<file path="src/rtl/fifo_stream_reader.sv">
// fifo_stream_reader
// Pops words from a FIFO whose RAM output arrives one cycle after the pop
// request and presents them downstream on a valid/ready stream, with a
// 2-entry skid buffer so a full word per cycle is sustained.
//
// Ports:
//   clk          clock, all state on rising edge
//   reset        asynchronous active-low reset
//   empty        FIFO empty flag, same cycle as read_request
//   read_request FIFO pop request (combinational)
//   read_data    FIFO RAM output, valid the cycle after an accepted request
//   out_valid    downstream valid (registered)
//   out_ready    downstream ready
//   out_data     downstream data, head buffer entry (registered)
//   delivered    wrapping count of words handed downstream
//   busy         words buffered or a read in flight
module fifo_stream_reader #(
    parameter int WIDTH = 8,
    parameter int CNT_W = 16
) (
    input  logic             clk,
    input  logic             reset,
    input  logic             empty,
    output logic             read_request,
    input  logic [WIDTH-1:0] read_data,
    output logic             out_valid,
    input  logic             out_ready,
    output logic [WIDTH-1:0] out_data,
    output logic [CNT_W-1:0] delivered,
    output logic             busy
);

    // State value equals buffer occupancy.
    typedef enum logic [1:0] {
        EMPTY = 2'd0,
        ONE   = 2'd1,
        TWO   = 2'd2
    } buf_state_t;

    buf_state_t       state;
    buf_state_t       state_next;
    logic             pend;
    logic [WIDTH-1:0] head;
    logic [WIDTH-1:0] tail;
    logic [CNT_W-1:0] count;
    logic             pop;
    logic [1:0]       occ;
    logic [2:0]       demand;

    always_comb begin
        occ          = state;
        pop          = (state != EMPTY) & out_ready;
        // Slots that will be committed after this edge; a new read is only
        // allowed while at most one slot is spoken for.
        demand       = {1'b0, occ} + {2'b00, pend} - {2'b00, pop};
        read_request = ~empty & reset & (demand <= 3'd1);
        // Next occupancy is occ - pop + pend, which is demand's low bits.
        case (demand[1:0])
            2'd0:    state_next = EMPTY;
            2'd1:    state_next = ONE;
            default: state_next = TWO;
        endcase
    end

    always_ff @(posedge clk or negedge reset) begin
        if (!reset) begin
            state <= EMPTY;
            pend  <= 1'b0;
            head  <= '0;
            tail  <= '0;
            count <= '0;
        end else begin
            state <= state_next;
            pend  <= read_request;
            if (pop && state == TWO) begin
                head <= tail;
            end
            // Arriving word lands in head only if nothing will be left ahead
            // of it; with a pop out of TWO this writes the new tail.
            if (pend) begin
                if (occ == {1'b0, pop}) begin
                    head <= read_data;
                end else begin
                    tail <= read_data;
                end
            end
            if (pop) begin
                count <= count + 1'b1;
            end
        end
    end

    assign out_valid = (state != EMPTY);
    assign out_data  = head;
    assign delivered = count;
    assign busy      = (state != EMPTY) | pend;

    occ_bound: assert property (@(posedge clk) disable iff (!reset)
        !(pend && state == TWO && !pop));

endmodule

</file>
<file path="config.mk">
export PLATFORM = asap7
export DESIGN_NAME = fifo_stream_reader
export DESIGN_NICKNAME = d
export VERILOG_FILES = /design/src/rtl/fifo_stream_reader.sv
export SDC_FILE = /design/constraint.sdc
export NUM_CORES = 1
export LEC_CHECK = 0
export ABC_AREA = 1
export BUFFER_PORTS_ARGS = -buffer_cell BUFx2_ASAP7_75t_R
export CORE_MARGIN = 1
export CORE_UTILIZATION = 45
export CORNER = BC
export DETAILED_ROUTE_END_ITERATION = 6
export PLACE_DENSITY_LB_ADDON = 0.1
export SLEW_MARGIN = 20
export SYNTH_ARGS = -nofsm -noshare
export SYNTH_HDL_FRONTEND = slang
export SYNTH_SLANG_ARGS = --single-unit
</file>
<file path="constraint.sdc">
# times in ps, capacitances in fF
create_clock -name clk -period 155 [get_ports clk]
set_input_delay 15.5 -clock clk [delete_from_list [all_inputs] [get_ports clk]]
set_output_delay 15.5 -clock clk [all_outputs]
set_load 2 [all_outputs]
</file>
==> metrics.md, run 1 <==
| Metric | Value |
|---|---|
| Synth Register Bits | 35 |
| N_diodes | 0 |
| Internal | ~0.001 W |
| Switching power | about 0.0006 W |
| Num ports | 39 |
| Worst-path clk slew | 26 ps |
| Critical path's slowest cell | DFFASRHQNx1 |
| Iter 0 DRT Violations | 43 |
| WP data arrival | between 150 and 200 ps |
| Library cells used by synthesis | 29 |
| CP Cell Sequence | INVx3 -> AND3x4 -> AO21x1 -> AO21x1 -> NOR2x1 -> BUFx3 |
| # rows | 28 |
| Clk pwr share | ~14% |
| Crit. End Element | output pin |
| # Max-Cap Violations | 0 |
| Flop pwr share | around 33% |
| Failing checks | negative hold slack, negative setup slack |
| Period Utilization, post-route | 126% |
| # setup viols final | 31 |
| GRT Util Overall | 6.94% |
| Final TNS setup | -560 ps |
| Setup WS pre-CTS | -4.28 ps |
| GP Congestion | between 0.5 and 0.6 |
| YS warnings | 1 |
| Commonest non-fill, non-tap cells in the layout | BUFx2, INVx1, DFFASRHQNx1, TIEHIx1, BUFx3 |
| Post-synthesis average cell area | approximately 0.15 um2 |
| Seq. cell area | around 13 um2 |
| Status | finished with violations |
| Post-Route WL | just over 500 um |
| Most common cell after layout, fill and taps aside | BUFx2 |
| Max Fclk | between 5 and 6 GHz |
| Root Buffer Master | BUFx2 |
| Comb pwr share | between 50% and 60% |
| Multi-input gate area | 12.7 um2 |
| Worst endpoint required time | about 140 ps |
| Remaining antenna violation count | 0 |
| Worst-Skew Late Latency | roughly 38 ps |
| Least-Margin Pin Slew | 81.3 ps |
| DRT Pass-1 Iters | 3 |
| TritonCTS clock tree | built |
| Crit-path most repeated cell | AO21x1 |
| GRT overflow | 0 |
| Main synth FF type | DFFASRHQNx1 |
| Setup CP Type | reg2out |
| Rel. slew slack | between 70% and 80% |
| Synth async-reset ratio | between 90% and 100% |
| Largest net degree at the start of global routing | 36 |
| Post-synthesis sequential area ratio | 48.1% |
| Nets | between 300 and 400 |
| RSZ-0062 raised after global routing | yes |
| Clock Skew | between 3 and 4 ps |
| DRC viols | 0 |
| First-pass GRT wire length | roughly 870 um |
| Inserted Clock Buffers | 5 |
| Dpl hpwl | approximately 380 um |
| # port buffers | 38 |
| Routed vias/inst | between 5 and 6 |
| Pwr per Cell Area | a little over 40,000 mW/mm2 |
| Via count | between 1,500 and 2,000 |
| Max VDD drop | between 7 and 8 mV |
| Setup crit start kind | flip-flop |
| Die X | around 9.8 um |
| Area grow syn2layout | 40.6% |
| Sw Share | a little under two fifths |
| WL/cell | approximately 1.4 um |
| Hold WS | -0.243 ps |
| # clock sinks | 35 |
| Tmin final | ~200 ps |
| Pins Over Slew Limit | 0 |
| Setup ws final | -40.4 ps |
| Max Root-Sink Buffers | 2 |
| Die height | around 10 um |
| DIE AREA | a little under 100 um2 |
| Fin. Hold Viols | 1 |
| Cell Area, Synth | approximately 28 um2 |
| Critical Path Max Stage Delay | between 50 and 60 ps |
| Critical path fanouts, max | 3 |
| Hold Path Class | in2async |
| Number of filler cells placed in the layout | around 320 |
| P_leak | about 21 nW |
| H-tree levels | 2 |
| Core Area | 58.8 um2 |
| Starting Density | a little under half |
| Ratio of cells with drive above 1 in the final layout | 43.4% |
| Synth Instances | roughly 190 |
| Vias in the first global route | between 1,500 and 2,000 |
-- flip-flops by register name, summed over array words and instances, names as in the netlist --
signal,flops
delivered,16
pend,1
out_data,8
occ,2
tail,8
-- routing by layer --
layer | GRT usage (%) | wire length (um) | vias up
M1 | - | - | 786
M2 | 13.0 | 175 | 1084
M3 | 15.2 | 272 | 80
M4 | 2.75 | 36 | 26
M5 | 2.82 | 25 | 0
M6 | 0 | 0 | 0
M7 | 0 | 0 | -
-- Yosys cell counts (3+ instances only) --
master	count	area, um2
AO21x1	7	0.612
AND2x2	3	0.262
NOR2x2	4	0.583
NOR3x1	3	0.481
AOI22x1	9	1.31
DFFASRHQNx1	35	13.3
XOR2x2	8	1.28
INVx1	37	1.62
AOI21x1	4	0.467
NAND2x1	19	1.66
AND3x1	5	0.437
NOR2x1	19	1.66
OA21x2	11	1.12
OAI21x1	6	0.700
-- worst paths after layout --
check                        startpoint            end  slack [ps]  cells past startpoint
max in group asynchronous         reset  delivered[14]         134                      2
min in group clk           read_data[7]        tail[7]           2                      3
max                              occ[1]   read_request         -40                      6
max reg2reg                      occ[0]  delivered[10]         -25                      7
min reg2reg                 out_data[2]    out_data[2]          38                      1
min                               reset    out_data[7]        -0.2                      2
-- final cells by class --
class,count,share of cell area [%]
clock buffer,7,1.99
tie,35,3.95
inverter,40,4.78
sequential,35,34.2
tap,56,4.21
multi-input combinational,109,32.8
timing repair buffer,85,18.0
-- worst max-delay path, delay by kind of cell (launching register included) --
kind | cells | cell delay, ps
simple gates | 2 | 30
flops | 1 | 51
buf+inv | 2 | 22
compound gates | 2 | 38
-- cells by family after synthesis --
kind of cell	count (synthesis)	share of synthesized area, %
simple gates	60	21.8
flops	35	48.1
other cells	1	0.159
xor+xnor	11	6.50
buf+inv	43	7.72
compound gates	38	15.7
-- power groups by stage --
stage / logic [W] / registers [W] / clock network [W]
2_1_floorplan: 0.000507 / 0.000548 / 0
3_3_place_gp: 0.000763 / 0.000539 / 0
3_5_place_dp: 0.000766 / 0.000540 / 0
4_1_cts: 0.000841 / 0.000527 / 0.000232
5_1_grt: 0.000884 / 0.000532 / 0.000240
6_report: 0.000845 / 0.000527 / 0.000230
-- per-stage QoR --
step | util (%) | instance area (um2) | cells | total power, W
2_1_floorplan | - | 29.5 | 222 | 0.00106
3_3_place_gp | 61.1 | 35.9 | 341 | 0.00130
3_5_place_dp | 61.1 | 35.9 | 341 | 0.00131
4_1_cts | 65.6 | 38.6 | 366 | 0.00160
5_1_grt | 65.9 | 38.8 | 367 | 0.00166
6_report | 65.9 | 38.8 | 367 | 0.00160
-- repair_timing --
item / in CTS / in global routing
setup buffers: 5 / 2
setup endpoints to repair: 23 / 35
hold buffers: 13 / 0
gates resized for setup: 14 / 2
hold endpoints to repair: 17 / 0
pin swaps: 22 / 7
(Power assumes the default switching activity.)
==> inputs of run 2 (changes only) <==
CORE_UTILIZATION = 51   (was 45)
==> run 2 against run 1 <==
Against the previous run: the flow finishes with violations (negative setup slack); sequential power is essentially flat; via count grew 1.9%; die area shrank 9.4%; design area grew 1.7%.
==> metrics.md, run 2 (synthesis results as in run 1) <==
| Metric | Value |
|---|---|
| Largest net degree at the start of global routing | 36 (unchanged) |
| Failing checks | negative setup slack |
| H-tree levels | 2 (unchanged) |
| # port buffers | 38 (unchanged) |
| Worst setup path endpoint | read_request |
| Max reg flops | 16 (unchanged) |
| Vias in the first global route | 1,935 (-1.7%) |
| R2r setup slk | -33 ps (-8 ps) |
| Core Area | 51.2 um2 (-13%) |
| GRT overflow | 0 (unchanged) |
| Routed vias/inst | 5.41 (+0.50%) |
| Die height | 9.35 um (-4.8%) |
| Remaining antenna violation count | 0 (unchanged) |
| Max Fclk | 5.10 GHz (-0.38%) |
| Ratio of cells with drive above 1 in the final layout | 45.3% (+1.9 points) |
| Pins Over Slew Limit | 0 (unchanged) |
| Number of filler cells placed in the layout | 270 (-17%) |
| RSZ-0062 raised after global routing | yes |
| Setup CP Type | reg2out |
| Final TNS setup | -563 ps (-3.48 ps) |
| Setup ws final | -41.2 ps (-0.744 ps) |
| Starting Density | 53.9% (+7.0 points) |
| Clock Skew | 4.08 ps (+1.04 ps) |
| R2r worst-path depth | 8 (+1) |
| # setup viols final | 33 (+6.5%) |
| # Max-Cap Violations | 0 (unchanged) |
| Commonest non-fill, non-tap cells in the layout | BUFx2, DFFASRHQNx1, TIEHIx1, BUFx3, INVx1 |
| Root Buffer Master | BUFx2 |
| # rows | 26 (-7.1%) |
| GRT Util Overall | 7.74% (+0.81 points) |
| Via count | 2,013 (+1.9%) |
| DIE AREA | 87.5 um2 (-9.4%) |
| Reg2Reg Launch Point | occ[1] |
| Worst-path clk slew | 26 ps (about the same) |
| Worst-Skew Late Latency | 39 ps (+2 ps) |
| Max VDD drop | 9.41 mV (+27%) |
| Most common cell after layout, fill and taps aside | BUFx2 |
| Max Root-Sink Buffers | 2 (unchanged) |
| Setup crit start kind | flip-flop |
| Num ports | 39 (unchanged) |
| Rel. slew slack | 73.5% (-1.1 points) |
| First-pass GRT wire length | 858 um (-0.81%) |
| Nets | 331 (+2.5%) |
| TritonCTS clock tree | built |
| GP Congestion | 0.531 (+0.23%) |
| Hold Path Class | in2reg |
| Crit. End Element | output pin |
| Fin. Hold Viols | 0 (-1) |
| Die X | 9.35 um (-4.8%) |
| DRC viols | 0 (unchanged) |
| Inserted Clock Buffers | 5 (unchanged) |
| WL/cell | 1.38 um (-0.57%) |
| WP data arrival | 181 ps (about the same) |
| # clock sinks | 35 (unchanged) |
| Post-Route WL | 514 um (+0.78%) |
| Dpl hpwl | 375 um (-2.2%) |
| Share of the core filled with cells | 77.0% (+11 points) |
| Tmin final | 196 ps (+0.744 ps) |
| Crit path from | occ[1] |
| Period Utilization, post-route | 127% (+0.48 points) |
| Tot Pwr | 0.00160 W (about the same) |
| Pwr per Cell Area | 40,700 mW/mm2 (-1.6%) |
| Critical path fanouts, max | 3 (unchanged) |
| Iter 0 DRT Violations | 30 (-30%) |
| Worst endpoint required time | 140 ps (about the same) |
| Setup WS pre-CTS | -4.11 ps (+0.170 ps) |
| Least-Margin Pin Slew | 84.9 ps (+3.58 ps) |
| P_leak | 21.4 nW (+4.0%) |
| DRT Pass-1 Iters | 3 (unchanged) |
| Crit Reg-Reg Endpoint | delivered[14] |
| Area grow syn2layout | 42.9% |
| N_diodes | 0 (unchanged) |
| Status | finished with violations |
-- run 2: worst min path at each step --
stage	cells past startpoint	slack, ps	startpoint	endpoint
floorplan	0	-1	reset	delivered[0]
global placement	3	31	read_data[2]	out_data[2]
detailed placement	3	31	read_data[1]	out_data[1]
CTS	3	0.4	read_data[3]	tail[3]
global route	3	0.04	read_data[4]	tail[4]
finish	3	1	read_data[4]	tail[4]
-- run 2: layout make-up --
class | instances | area [um2] | share of cell area [%]
clock buffers | 6 | 0.598 | 1.52
repair buffers | 93 | 7.73 | 19.6
clock inverters | 2 | 0.175 | 0.444
inverters | 40 | 1.87 | 4.74
tie cells | 35 | 1.53 | 3.88
multi-input cells | 109 | 12.7 | 32.3
flip-flops and latches | 35 | 13.3 | 33.7
well taps | 52 | 1.52 | 3.85
-- run 2: worst max-delay path, cell delays in order (launching register included) --
cell         delay, ps
DFFASRHQNx1         51
INVx3                8
AND3x4              18
AO21x1              19
AO21x1              20
NOR2x1              11
BUFx3               15
-- run 2: report_power, final --
group | switching, W | total (W) | leakage (nW) | internal [W]
clock | 0.000129 | 0.000225 | 0.576 | 0.0000964
combinational | 0.000416 | 0.000851 | 16.9 | 0.000435
sequential | 0.0000694 | 0.000528 | 3.99 | 0.000458
-- run 2: through the flow --
step                area, um2  hold WS [ps]  instances
finish                   39.4          1.22        372
detailed placement       36.0          31.2        339
floorplan                29.5         -1.40        222
global route             39.4        0.0356        372
CTS                      38.7         0.397        366
global placement         36.0          31.4        339
-- run 2: timing repair --
| item | CTS | global route |
|---|---|---|
| hold buffers | 16 | 2 |
| setup buffers | 3 | 6 |
| setup endpoints to repair | 26 | 36 |
| pin swaps | 18 | 11 |
| gates cloned | 0 | 0 |
| resized for setup | 16 | 6 |
| endpoints found under the hold margin | 52 | 2 |
-- run 2: per-layer routing --
layer	wire length, um	share of wire, %	track usage (%)	vias to the layer above
M6	0	0	0	0
M1	-	-	-	804
M5	16	3.1	2.69	0
M4	45	8.8	3.00	24
M3	261	51	16.2	104
M7	0	0	0	-
M2	191	37	15.9	1081
==> inputs of run 3 (changes only) <==
ABC_AREA = default   (was 1)
CORE_UTILIZATION = 35   (was 51)
==> run 3 against run 2 <==
Against the previous run: the flow still finishes with violations (negative setup slack); synthesized cell count decreased by 8.5%; clock skew decreased by 1.1 ps; sequential share of layout area increased by 1.3 points; wire length decreased by 3.5%; hold slack improved by 0.081 ps; via count decreased by 5.5%; clock power increased by 7%; global-route usage decreased by 2.1 points; largest cell class unchanged; register-to-register slack improved by 14 ps; power decreased by 7.4%; critical path depth decreased by 1; largest power group unchanged.
==> metrics.md, run 3 <==
| Metric | Value |
|---|---|
| Worst endpoint required time | 140 ps (about the same) |
| Num ports | 39 (unchanged) |
| Clk pwr share | 16.2% (+2.1 points) |
| Switching power | 0.000502 W (-18%) |
| Post-synthesis sequential area ratio | 51.8% (+3.7 points) |
| Comb pwr share | 45.3% (-7.7 points) |
| Largest net degree at the start of global routing | 36 (unchanged) |
| Tot Pwr | 0.00149 W (-7.4%) |
| Remaining antenna violation count | 0 (unchanged) |
| DIE AREA | 111 um2 (+27%) |
| Worst-Skew Late Latency | 38 ps (about the same) |
| RSZ-0062 raised after global routing | yes |
| Main synth FF type | DFFASRHQNx1 |
| Library cells used by synthesis | 27 (-6.9%) |
| Flop pwr share | 38.5% (+5.6 points) |
| Synth Instances | 172 (-8.5%) |
| Multi-input gate area | 11.1 um2 (-13%) |
| Least-Margin Pin Slew | 84.3 ps (-0.558 ps) |
| Crit. End Element | output pin |
| # clock sinks | 35 (unchanged) |
| Failing checks | negative setup slack |
| CP Cell Sequence | BUFx3 -> OA21x2 -> AO21x1 -> AND3x1 -> BUFx3 |
| Die X | 10.6 um (+13%) |
| Root Buffer Master | BUFx2 |
| Crit-path most repeated cell | BUFx3 |
| Nets | 311 (-6.0%) |
| P_leak | 20.4 nW (-4.8%) |
| Pins Over Slew Limit | 0 (unchanged) |
| Dpl hpwl | 350 um (-6.8%) |
| YS warnings | 1 (unchanged) |
| Sw Share | 33.8% (-4.5 points) |
| GRT Util Overall | 5.62% (-2.1 points) |
| Max VDD drop | 7.05 mV (-25%) |
| Synth async-reset ratio | 100% (unchanged) |
| Routed wl M3 | 222 um (-15%) |
| # port buffers | 38 (unchanged) |
| # rows | 31 (+19%) |
| Setup CP Type | reg2out |
| Setup ws final | -27.4 ps (+13.7 ps) |
| Pwr per Cell Area | 39,100 mW/mm2 (-3.9%) |
| Tmin final | 182 ps (-13.7 ps) |
| Top cells by area, synth | DFFASRHQNx1, AO21x1, INVx1 |
| Ratio of cells with drive above 1 in the final layout | 46.3% (+1.0 points) |
| Starting Density | 36.1% (-18 points) |
| Internal | 0.000983 W (-0.62%) |
| Critical path fanouts, max | 3 (unchanged) |
| Status | finished with violations |
| # Max-Cap Violations | 0 (unchanged) |
| WP data arrival | 167 ps (-14 ps) |
| Worst-path clk slew | 25 ps (about the same) |
| Most common cell after layout, fill and taps aside | BUFx2 |
| # setup viols final | 34 (+3.0%) |
| Clock Skew | 3.01 ps (-1.07 ps) |
| Routed vias/inst | 5.26 (-2.9%) |
| TritonCTS clock tree | built |
| H-tree levels | 2 (unchanged) |
| GP Congestion | 0.520 (-2.0%) |
| Post-Route WL | 496 um (-3.5%) |
| Synth Register Bits | 35 (unchanged) |
| Top-area cell type share of the netlist area | 51.8% (+3.7 points) |
| Critical Path Max Stage Delay | 46 ps (-5 ps) |
| Fin. Hold Viols | 0 (unchanged) |
| Period Utilization, post-route | 118% (-8.9 points) |
| Inserted Clock Buffers | 5 (unchanged) |
| Area grow syn2layout | 48.2% |
| Share of the core filled with cells | 53.5% (-24 points) |
| Hold Path Class | in2reg |
| Setup crit start kind | flip-flop |
| Via count | 1,903 (-5.5%) |
| Commonest cells in the netlist | DFFASRHQNx1, INVx1, AO21x1 |
| Top-count cell post-synth | DFFASRHQNx1 |
| Seq. cell area | 13.3 um2 (unchanged) |
| Vias in the first global route | 1,780 (-8.0%) |
| DRC viols | 0 (unchanged) |
| Cell Area, Synth | 25.6 um2 (-7.1%) |
| Number of filler cells placed in the layout | 396 (+47%) |
| Core Area | 71.0 um2 (+39%) |
| DRT Pass-1 Iters | 2 (-1) |
| Wire length on M2 | 221 um (+16%) |
| Max Root-Sink Buffers | 2 (unchanged) |
| First-pass GRT wire length | 798 um (-7.0%) |
| Post-synthesis average cell area | 0.149 um2 (+1.6%) |
| N_diodes | 0 (unchanged) |
| Max reg flops | 16 (unchanged) |
| Die height | 10.6 um (+13%) |
| GRT overflow | 0 (unchanged) |
| WL/cell | 1.37 um (-0.84%) |
| Critical path's slowest cell | DFFASRHQNx1 |
| Routed wl M4 | 33 um (-27%) |
| Rel. slew slack | 73.6% (+0.17 points) |
| Iter 0 DRT Violations | 40 (+33%) |
| Area leader, netlist | DFFASRHQNx1 |
| Commonest non-fill, non-tap cells in the layout | BUFx2, DFFASRHQNx1, TIEHIx1 |
| Max Fclk | 5.48 GHz (+7.5%) |
-- run 3: logic make-up (layout without fill, tap and decap cells) --
| kind of cell | after synthesis | count (layout) | share of synthesized area [%] |
|---|---|---|---|
| AOI/OAI and AO/OA | 36 | 36 | 15.7 |
| xor gates and xnor gates | 10 | 10 | 6.32 |
| buffers and inverters | 42 | 135 | 8.25 |
| DFF | 35 | 35 | 51.8 |
| other | 1 | 35 | 0.171 |
| and+or+nand+nor | 48 | 49 | 17.8 |
-- run 3: cell type report --
cell class              count  area share (%)
repair buffers             93            20.7
multi-input cells          95            29.1
tie cells                  35            4.03
flip-flops and latches     35            34.9
well taps                  62            4.76
clock inverters             1           0.192
clock buffers               7            2.04
inverters                  34            4.22
-- run 3: worst max-delay path: cells and delay by family (launching register included) --
family	cells	cell delay, ps
AND/OR/NAND/NOR	1	21
AO/OA/AOI/OAI	2	29
flip-flops	1	46
buffers and inverters	2	32
-- run 3: repair_timing --
action	in CTS	in global routing
pin swaps	17	13
hold endpoints to repair	43	1
endpoints found under the setup margin	25	34
cloned	0	1
setup buffers	10	4
hold buffers	15	1
resized for setup	16	14
-- run 3: power by group through the flow --
stage          Clock [W]  Sequential, W  Combinational (W)
2_1_floorplan          0       0.000582           0.000373
3_3_place_gp           0       0.000574           0.000583
3_5_place_dp           0       0.000575           0.000583
4_1_cts         0.000244       0.000562           0.000651
5_1_grt         0.000253       0.000581           0.000707
6_report        0.000240       0.000572           0.000673
-- run 3: per-layer routing --
metal | vias up | part of all wire [%] | track usage (%)
M1 | 775 | - | -
M2 | 1034 | 45 | 13.0
M3 | 70 | 45 | 10.3
M4 | 24 | 6.7 | 2.41
M5 | 0 | 3.8 | 2.09
M6 | 0 | 0 | 0
M7 | - | 0 | 0
-- run 3: through the flow --
step	setup WS, ps	TNS, ps	cells	cell area [um2]	hold slack (ps)
after CTS	-29.0	-296	356	36.9	0.222
after global placement	-21.8	-201	323	33.5	31.5
after detailed placement	-22.3	-194	323	33.5	31.7
after floorplan	-33.2	-167	206	27.3	-1.40
after global routing	-34.4	-606	362	38.0	1.14
final	-27.4	-444	362	38.0	1.30
-- run 3: final timing paths --
check / startpoint / end / slack (ps) / depth (start not counted)
setup / recovery: occ[1] / read_request / -27 / 5
hold / removal: read_data[3] / out_data[3] / 1 / 4
setup reg to reg: occ[0] / delivered[13] / -19 / 5
hold reg to reg: out_data[3] / out_data[3] / 40 / 1
max in group asynchronous: reset / tail[0] / 123 / 3
min in group asynchronous: reset / delivered[13] / 7 / 3
